<file path="config.mk">
export PLATFORM = asap7
export DESIGN_NAME = instruction_fetcher
export DESIGN_NICKNAME = d
export VERILOG_FILES = /design/src/rtl/gpu_pkg.sv /design/src/rtl/instruction_fetcher.sv
export SDC_FILE = /design/constraint.sdc
export NUM_CORES = 1
export LEC_CHECK = 0
export CAP_MARGIN = 10
export CORE_MARGIN = 3
export CORE_UTILIZATION = 65
export CORNER = BC
export CTS_BUF_LIST = BUFx2_ASAP7_75t_R BUFx4_ASAP7_75t_R BUFx8_ASAP7_75t_R
export CTS_CLUSTER_SIZE = 14
export DETAILED_ROUTE_END_ITERATION = 7
export DONT_BUFFER_PORTS = 1
export GPL_TIMING_DRIVEN = 0
export PLACE_DENSITY_LB_ADDON = 0.12
export RECOVER_POWER = 25
export SKIP_CTS_REPAIR_TIMING = 1
export SLEW_MARGIN = 20
export SYNTH_ARGS = -nofsm -noshare
export SYNTH_HDL_FRONTEND = slang
export SYNTH_SLANG_ARGS = --single-unit
</file>
<file path="constraint.sdc">
# times in ps, capacitances in fF
create_clock -name clk -period 400 [get_ports clk]
set_input_delay 60 -clock clk [delete_from_list [all_inputs] [get_ports clk]]
set_output_delay 60 -clock clk [all_outputs]
set_load 1 [all_outputs]
</file>
<file path="src/rtl/gpu_pkg.sv">
// rtl/gpu_pkg.sv - shared types and constants for the instruction fetch path
// Holds the fetcher state encoding, the HALT opcode and the default
// program-address / instruction widths used across the GPU front end.
package gpu_pkg;

    localparam int DEFAULT_PROG_ADDR_BITS = 8;
    localparam int DEFAULT_INSTR_BITS     = 8;

    // Opcode field lives in instruction bits [7:5].
    localparam logic [2:0] HALT_OPCODE = 3'b111;

    typedef enum logic [2:0] {
        IDLE,
        REQUEST,
        WAIT,
        HOLD,
        DONE
    } fetch_state_t;

    function automatic logic is_halt(input logic [2:0] opcode);
        return opcode == HALT_OPCODE;
    endfunction

endpackage

</file>
<file path="src/rtl/instruction_fetcher.sv">
// rtl/instruction_fetcher.sv - single-outstanding program-memory fetcher with output buffer
// Ports:
//   clk, reset_n                      clock, asynchronous active-low reset
//   start, start_pc                   begin a fetch stream (from IDLE or DONE)
//   redirect_valid, redirect_pc       branch redirect
//   mem_read_valid, mem_read_address  program-memory request (one cycle per fetch)
//   mem_read_ready, mem_read_data     program-memory response strobe and data
//   instr_valid, instr, instr_pc      buffered instruction to the decoder
//   instr_ready                       decoder accepts instr
//   done                              stream terminated (HALT or end of address space)
module instruction_fetcher
    import gpu_pkg::*;
#(
    parameter int PROG_ADDR_BITS = DEFAULT_PROG_ADDR_BITS,
    parameter int INSTR_BITS     = DEFAULT_INSTR_BITS
) (
    input  logic                      clk,
    input  logic                      reset_n,
    input  logic                      start,
    input  logic [PROG_ADDR_BITS-1:0] start_pc,
    input  logic                      redirect_valid,
    input  logic [PROG_ADDR_BITS-1:0] redirect_pc,
    output logic                      mem_read_valid,
    output logic [PROG_ADDR_BITS-1:0] mem_read_address,
    input  logic                      mem_read_ready,
    input  logic [INSTR_BITS-1:0]     mem_read_data,
    output logic                      instr_valid,
    output logic [INSTR_BITS-1:0]     instr,
    output logic [PROG_ADDR_BITS-1:0] instr_pc,
    input  logic                      instr_ready,
    output logic                      done
);

    fetch_state_t              state_q, state_d;
    logic [PROG_ADDR_BITS-1:0] pc_q, pc_d;
    logic                      discard_q, discard_d;
    logic [INSTR_BITS-1:0]     instr_q, instr_d;
    logic [PROG_ADDR_BITS-1:0] instr_pc_q, instr_pc_d;
    logic                      instr_valid_q, instr_valid_d;

    always_ff @(posedge clk or negedge reset_n) begin
        if (!reset_n) begin
            state_q       <= IDLE;
            pc_q          <= '0;
            discard_q     <= 1'b0;
            instr_q       <= '0;
            instr_pc_q    <= '0;
            instr_valid_q <= 1'b0;
        end else begin
            state_q       <= state_d;
            pc_q          <= pc_d;
            discard_q     <= discard_d;
            instr_q       <= instr_d;
            instr_pc_q    <= instr_pc_d;
            instr_valid_q <= instr_valid_d;
        end
    end

    always_comb begin
        state_d       = state_q;
        pc_d          = pc_q;
        discard_d     = discard_q;
        instr_d       = instr_q;
        instr_pc_d    = instr_pc_q;
        instr_valid_d = instr_valid_q;

        unique case (state_q)
            IDLE, DONE: begin
                if (start) begin
                    pc_d    = start_pc;
                    state_d = REQUEST;
                end
            end

            REQUEST: begin
                // A redirect here cancels the request before it is issued,
                // so we simply re-enter REQUEST at the new target.
                if (redirect_valid) begin
                    pc_d          = redirect_pc;
                    instr_valid_d = 1'b0;
                end else begin
                    state_d = WAIT;
                end
            end

            WAIT: begin
                if (redirect_valid) begin
                    pc_d = redirect_pc;
                    // Response coinciding with the redirect is the stale one:
                    // drop it now; otherwise remember to drop it when it lands.
                    if (mem_read_ready) begin
                        discard_d = 1'b0;
                        state_d   = REQUEST;
                    end else begin
                        discard_d = 1'b1;
                    end
                end else if (mem_read_ready) begin
                    if (discard_q) begin
                        discard_d = 1'b0;
                        state_d   = REQUEST;
                    end else if (is_halt(mem_read_data[7:5])) begin
                        state_d = DONE;
                    end else begin
                        instr_d       = mem_read_data;
                        instr_pc_d    = pc_q;
                        instr_valid_d = 1'b1;
                        state_d       = HOLD;
                    end
                end
            end

            HOLD: begin
                // Redirect takes priority over the end-of-space stop; a
                // simultaneous instr_ready still counts as consumed.
                if (redirect_valid) begin
                    instr_valid_d = 1'b0;
                    pc_d          = redirect_pc;
                    state_d       = REQUEST;
                end else if (instr_ready) begin
                    instr_valid_d = 1'b0;
                    if (&pc_q) begin
                        state_d = DONE;
                    end else begin
                        pc_d    = pc_q + 1'b1;
                        state_d = REQUEST;
                    end
                end
            end

            default: state_d = IDLE;
        endcase
    end

    assign mem_read_valid   = (state_q == REQUEST) && !redirect_valid;
    assign mem_read_address = pc_q;
    assign instr_valid      = instr_valid_q;
    assign instr            = instr_q;
    assign instr_pc         = instr_pc_q;
    assign done             = (state_q == DONE);

endmodule

</file>
; Yosys cells after proc, flatten, opt, wreduce, memory -nomap -nowiden
; Cells that the tools add are included.
; Widths: inputs -> output; s select.
[word_totals]
output_inout_bits = 27
elab_cells = 67
ff_bits = 29
[classes]
n_bitwise = 3
muxes = 28
n_reduce_logical = 14
n_addsub = 1
eq_ne = 15
[op_table]
columns = op, count
row1 = $mux 8, 5
row2 = $mux 3, 10
row3 = $pmux 8 s3, 1
row4 = $ne 2x2->1 const B, 7
row5 = $pmux 3 s4, 1
row6 = $mux 1, 10
row7 = $reduce_and 5->1, 2
row8 = $add 8x1->8 const B, 1
row9 = $reduce_and 8->1, 1
row10 = $reduce_and 7->1, 1
row11 = $eq 3x2->1 const B, 2
row12 = $eq 3x3->1 const B, 2
row13 = $ne 3x3->1 const B, 2
row14 = $reduce_bool 3->1, 2
row15 = $reduce_and 4->1, 1
row16 = $reduce_or 2->1, 2
row17 = $eq 3x1->1 const B, 1
row18 = $logic_not 3->1, 1
row19 = $not 1->1, 3
row20 = $pmux 1 s3, 1
row21 = $ne 2x1->1 const B, 1
row22 = $reduce_and 2->1, 1
row23 = $reduce_bool 2->1, 1
row24 = $logic_and 1x1->1, 1
row25 = $logic_not 1->1, 1

; Longest topological paths before layout
; Gate-level depths: netlist (run 1).
[depth]
ltp_word = 6
ltp_mapped = 7

; Worst setup path before layout (run 1)
; No wires, ideal clock.
[synth_path]
path_kind = register -> register
start = register pc_q[0], in the netlist mem_read_address[0]
end = register pc_q[0], in the netlist mem_read_address[0]
setup_ps = 14.7
required_ps = 385.3
period_less_slack_ps = 232.8
t_arrival_ps = 218.1
stages_incl_launch_ff = 8
path_slack_ps = 167.2
path_buffers = 2
path_cell_list = DFFASRHQNx1 > OR5x1 > BUFx3 > OR4x1 > OR4x1 > BUFx6f > NAND2x2 > OA21x2
[synth_via]
elab_chain_len = 5
elab_cells_between_ends = 8
cone_classes = add/sub: 1 / eq/ne: 1 / mux: 4 / reduce/logical: 2
[synth_rtl]
columns = element, line_no
row1 = "start, declared", instruction_fetcher.sv:35  ; logic [PROG_ADDR_BITS-1:0] pc_q, pc_d;
row2 = "start signal, assigned", instruction_fetcher.sv:51  ; pc_q <= pc_d;
row3 = $add 8x1->8, instruction_fetcher.sv:124  ; pc_d = pc_q + 1'b1;
row4 = $mux 8, instruction_fetcher.sv:121  ; if (&pc_q) begin
row5 = $mux 8, instruction_fetcher.sv:119  ; end else if (instr_ready) begin
row6 = $mux 8, instruction_fetcher.sv:115  ; if (redirect_valid) begin
row7 = $pmux 8 s3, instruction_fetcher.sv:67  ; unique case (state_q)
; Parallel ways exist; a longest one is shown, timed or not. The select of a mux whose other input is x is not followed.
; A chain may end at the register's enable or synchronous reset.

; Final worst setup path (run 1)
[layout_path]
start = register pc_q[0], in the netlist mem_read_address[0]
end = register pc_q[2], in the netlist mem_read_address[2]
; Same word-level chain as after synthesis.

==> results.cfg, run 1 <==
[run_status]
status = finished clean

[timing]
grt_setup_unrepaired = no
setup_violations = 0
drv_slew = 0
worst_pin_slew_ps = 49.9
fin_crit_ps = 249
finalSetupTns_ps = 0
setup_ws_ps = 151
skew_ps = 2.46
fin_crit_sh_pct = 62.3
hold_ws_ps = 5.08
relSlewSlack_pct = 84.4
fmax_ghz = 4.01
hold_viol = 0

[global_route]
gr-usage-m3_pct = 7.94
grt_max_degree = 30
grt_pass1_wl_microns = 917
grt_use_m2_pct = 8.69
grtUsagem4_pct = 4.31
grt_use_total_pct = 4.73
grt.overflow.total = 0
grt_pass1_vias = 1748
busiest_layer = M2

[pwr]
p_int_mw = 0.396
p_seq_share_pct = 33.3
power.switching_mw = 0.272
power_frac_comb_pct = 57.8
pwr-share-clk_pct = 9.0
power_leakage_nw = 15.0
ir_drop_mv = 5.99
p_per_area_nw_per_um2 = 22300
sw_frac_of_total_pct = 40.7

[detailed_routing]
avgRoutedWirePerCell_microns = 2.17
viasPerCell = 6.76
first_pass_iters = 4
drc_errors = 0
drt_iter0_drc = 66
via_count = 1921
ant_nets = 0
drt-total-wl_microns = 615

[worst_setup_path]
path_depth = 7
slowest_delay_ps = 62
critical_path_class = flop to flop
crit_path_max_fanout = 10
timing.rr.start = mem_read_address[0]
critPathLaunch = mem_read_address[0]
start_kind = flop
cpMostUsedCell = OR4x1
rr_endpoint = mem_read_address[2]
cp_slowest_cell = DFFASRHQNx1
r2r_setup_slack_ps = 151
crit_end = mem_read_address[2]
path_buf_inv = 2
rr_worst_depth = 7
end_kind = flop
crit_arrival_ps = 273
path_cells = OR5x1 > BUFx3 > OR4x1 > OR4x1 > BUFx6f > NAND2x2 > OA21x2
cp.required_ps = 423
crit_family = simple AND/OR/NAND/NOR gates

[placed_design]
dp_hpwl_microns = 524
pre_cts_ws_ps = 155
numPortBuffers = 0
gp_congestion = 0.554
dp_cells = 276
placed_area_sq_um = 29.3

[yosys]
netlist_area_sq_um = 26.8
yosys.area_share.simple_pct = 22.3
synth_comb_area_leader = compound AO/OA/AOI/OAI gates
yosys.area_share.xor_xnor_pct = 2.39
synth_top_area_share_pct = 41.0
yosysWarningCount = 1
post_synth.cell_area_avg_sq_um = 0.131
ys_ff_latch = 29
synthCells = 204
synth-compound-area-share_pct = 23.4
ys_seq_area_share_pct = 41.0
synth_top_area_cell = DFFASRHQNx1
yosys.area_share.adder_pct = 0.490
synthFlopType = DFFASRHQNx1
synthTopCellsByArea = DFFASRHQNx1 (41%), AO21x1 (6.5%), INVx1 (6.2%), AND2x2 (5.2%), OA21x2 (5.0%)
synth-async-reset-ratio_pct = 100
synth_cell_type_count = 35

[cells_and_area]
finalInstanceArea_sq_um = 29.9
nNetsFinal = 269
n_antenna_cell = 0
drive_gt1_share_pct = 27.9
area_growth_pct = 11.5
stdcell_count = 284

[clocking]
clock_sinks = 29
tritoncts = done
cts_buffers = 5
root_buffer = BUFx2
clock_latency_ps = 35
clockBufferDepth = 2
clkTransAtPathRegs_ps = 18
htreeDepth = 2

[floorplanning]
dieArea_sq_um = 154
coreArea_sq_um = 37.8
die_y_microns = 12.4
placementRows = 22
initial_utilization_pct = 70.8
top_level_ports = 57
die_w_microns = 12.4

[min_path]
min_path_type = primary input to async pin

[job]
maxCapViolCount = 0
per-stage QoR:
stage          utilization, %  power, mW
6_report                 79.0      0.668
5_1_grt                  79.0      0.694
4_1_cts                  79.0      0.671
3_5_place_dp             77.4      0.613
3_3_place_gp             77.4      0.605
2_1_floorplan               -      0.570
cells in the mapped netlist, drive strengths merged, types with 2 or more instances:
library cell	number
XNOR2	2
INV	38
NAND2	15
BUF	12
AND5	2
AND2	16
OA21	13
AND4	6
DFFASRHQN	29
OA211	2
OAI22	3
OR4	5
AOI22	5
OR2	2
XOR2	2
AO222	2
AO21	20
OR3	6
AO32	3
AND3	6
AOI21	6
OAI21	2
area by class of cell:
| class | instances | area [sq um] |
|---|---|---|
| sequential | 29 | 11.0 |
| inverter | 38 | 1.66 |
| fill | 203 | 7.96 |
| tie | 29 | 1.27 |
| clock buffer | 8 | 0.583 |
| tap | 44 | 1.28 |
| buffer | 12 | 1.08 |
| multi-input combinational | 124 | 13.0 |
power groups by stage:
stage	clock network [mW]	registers [mW]	logic, mW
after floorplan	0	0.219	0.351
after global placement	0	0.224	0.381
after detailed placement	0	0.225	0.388
after CTS	0.0601	0.222	0.389
after global routing	0.0635	0.225	0.406
final	0.0598	0.222	0.386
how the worst min path moves through the flow:
stage	end	slack, ps
after floorplan	instr_valid	37
after global placement	instr_valid	38
after detailed placement	instr_valid	39
after CTS	mem_read_address[7]	5
after global routing	instr[4]	2
final	instr_pc[1]	5
layout by cell type, fill, tap and decap left out, drive strengths merged, types with 3 or more instances in the layout:
cell type  Yosys  layout
AO32           3       3
AND2          16      16
INV           38      38
BUF           12      20
AO21          20      20
AND3           6       6
AOI21          6       6
OAI22          3       3
TIEHI          1      29
OA21          13      13
DFFASRHQN     29      29
NAND2         15      15
AND4           6       6
AOI22          5       5
OR3            6       6
OR4            5       5
logic make-up (layout without fill, tap and decap cells):
group / count (synthesis) / count (layout)
other: 1 / 29
AOI/OAI and AO/OA: 57 / 57
buffers and inverters: 50 / 58
adders and majority gates: 1 / 1
xor gates and xnor gates: 4 / 4
DFF: 29 / 29
and+or+nand+nor: 62 / 62
per-layer routing:
metal	vias up	wire (microns)	part of all wire, %
M7	-	0	0
M3	164	250	41
M4	26	141	23
M5	0	53	8.6
M1	728	-	-
M6	0	0	0
M2	1003	170	28
worst reg2reg max path, stage delays in order, from the launching register on:
cell	delay (ps)
DFFASRHQNx1	62
OR5x1	36
BUFx3	18
OR4x1	32
OR4x1	30
BUFx6f	18
NAND2x2	19
OA21x2	22
flip-flops by register name, indices dropped and copies added (netlist names):
| signal | count |
|---|---|
| instr_valid | 1 |
| state_q | 3 |
| instr | 8 |
| discard_q | 1 |
| mem_read_address | 8 |
| instr_pc | 8 |
Power figures use the tool's default switching activity.
==> run 2, diff against run 1 <==
Clock period 400 ps to 250 ps, I/O delays scaled along.
==> results.cfg, run 2 (synthesis results as in run 1) <==
[worst_setup_path]
start_kind = flop
cp_slowest_cell = DFFASRHQNx1
crit_path_max_fanout = 10
end_kind = flop
critPathLaunch = mem_read_address[3]
crit_arrival_ps = 268
timing.rr.start = mem_read_address[3]
critical_path_class = flop to flop
slowest_delay_ps = 56
cp.required_ps = 273
cpMostUsedCell = OR4x1
path_cells = OR5x1 > BUFx3 > OR4x1 > OR4x1 > BUFx6f > NAND2x2 > OA21x2

[global_route]
grt_pass1_vias = 1748
grt_pass1_wl_microns = 917
grt_max_degree = 30
grt_use_total_pct = 4.73
grt.overflow.total = 0

[clocking]
cts_buffers = 5
clock_latency_ps = 35
root_buffer = BUFx2
tritoncts = done
htreeDepth = 2
clkTransAtPathRegs_ps = 18
clockBufferDepth = 2
clock_sinks = 29

[detailed_routing]
drt_iter0_drc = 78
viasPerCell = 6.66
drc_errors = 0
wl_m2_microns = 176
route.m4.wl_microns = 133
avgRoutedWirePerCell_microns = 2.12
drt-total-wl_microns = 616
wl_m3_microns = 249
via_count = 1937
first_pass_iters = 3
ant_nets = 0

[pwr]
p_per_area_nw_per_um2 = 35900
power_leakage_nw = 15.4
finalPower_mw = 1.09
ir_drop_mv = 9.66

[timing]
setup_violations = 0
finalSetupTns_ps = 0
worst_pin_slew_ps = 87.2
hold_viol = 0
relSlewSlack_pct = 72.7
fin_crit_ps = 245
setup_ws_ps = 5.13
skew_ps = 2.58
fmax_ghz = 4.08
fin_crit_sh_pct = 97.9
grt_setup_unrepaired = no
drv_slew = 0

[placed_design]
pre_cts_ws_ps = 4.67
gp_congestion = 0.554
dp_hpwl_microns = 524
numPortBuffers = 0

[floorplanning]
dieArea_sq_um = 154
initial_utilization_pct = 70.8
placementRows = 22
top_level_ports = 57
die_y_microns = 12.4
coreArea_sq_um = 37.8
die_w_microns = 12.4

[cells_and_area]
nNetsFinal = 276
final_cell_mix = INVx1 (38), DFFASRHQNx1 (29), TIEHIx1 (29), AO21x1 (20)
fillers = 200
area_growth_pct = 13.7
drive_gt1_share_pct = 30.0
multi_input_area_sq_um = 13.0
n_antenna_cell = 0
final_core_util_pct = 80.5
layout_commonest_cell = INVx1
seqCellArea_sq_um = 11.0

[min_path]
hold_start = redirect_pc[5]
min_path_type = primary input to flop

[job]
maxCapViolCount = 0

[run_status]
status = finished clean
run 2: worst max-delay path, delay by kind of cell, from the launching register on:
family	cells	cell delay, ps
DFF	1	56
and+or+nand+nor	4	118
AOI/OAI and AO/OA	1	22
buffers and inverters	2	36
run 2: where the power goes:
part	internal, mW	switching (mW)
clock network	0.0420	0.0536
registers	0.291	0.0569
logic	0.320	0.331
total	0.652	0.442
run 2: area by class of cell:
| class | count | area share, % |
|---|---|---|
| Buffer | 12 | 3.54 |
| Clock buffer | 8 | 1.91 |
| Inverter | 38 | 5.45 |
| Multi-Input combinational cell | 124 | 42.7 |
| Sequential cell | 29 | 36.1 |
| Tap cell | 44 | 4.21 |
| Tie cell | 29 | 4.16 |
| Timing Repair Buffer | 7 | 1.91 |
run 2: final timing paths:
path / end / slack, ps / depth (start not counted)
worst max-delay path: mem_read_address[2] / 5 / 7
worst min-delay path: mem_read_address[5] / 4 / 2
worst max register to register: mem_read_address[2] / 5 / 7
worst min register to register: instr_valid / 39 / 1
max in group asynchronous: mem_read_address[0] / 216 / 1
min in group asynchronous: instr[4] / 14 / 1
run 2: metrics by stage:
stage,area [sq um],cells,hold slack (ps)
6_report,30.5,291,3.61
5_1_grt,30.5,291,1.71
4_1_cts,29.9,284,-17.7
3_5_place_dp,29.3,276,21.6
3_3_place_gp,29.3,276,21.6
2_1_floorplan,28.0,232,20.6
run 2: per-layer routing:
| layer | vias to the layer above | GRT usage (%) | part of all wire, % |
|---|---|---|---|
| M1 | 742 | - | - |
| M2 | 1011 | 8.69 | 29 |
| M3 | 158 | 7.94 | 40 |
| M4 | 26 | 4.31 | 22 |
| M5 | 0 | 2.74 | 8.9 |
| M6 | 0 | 0 | 0 |
| M7 | - | 0 | 0 |
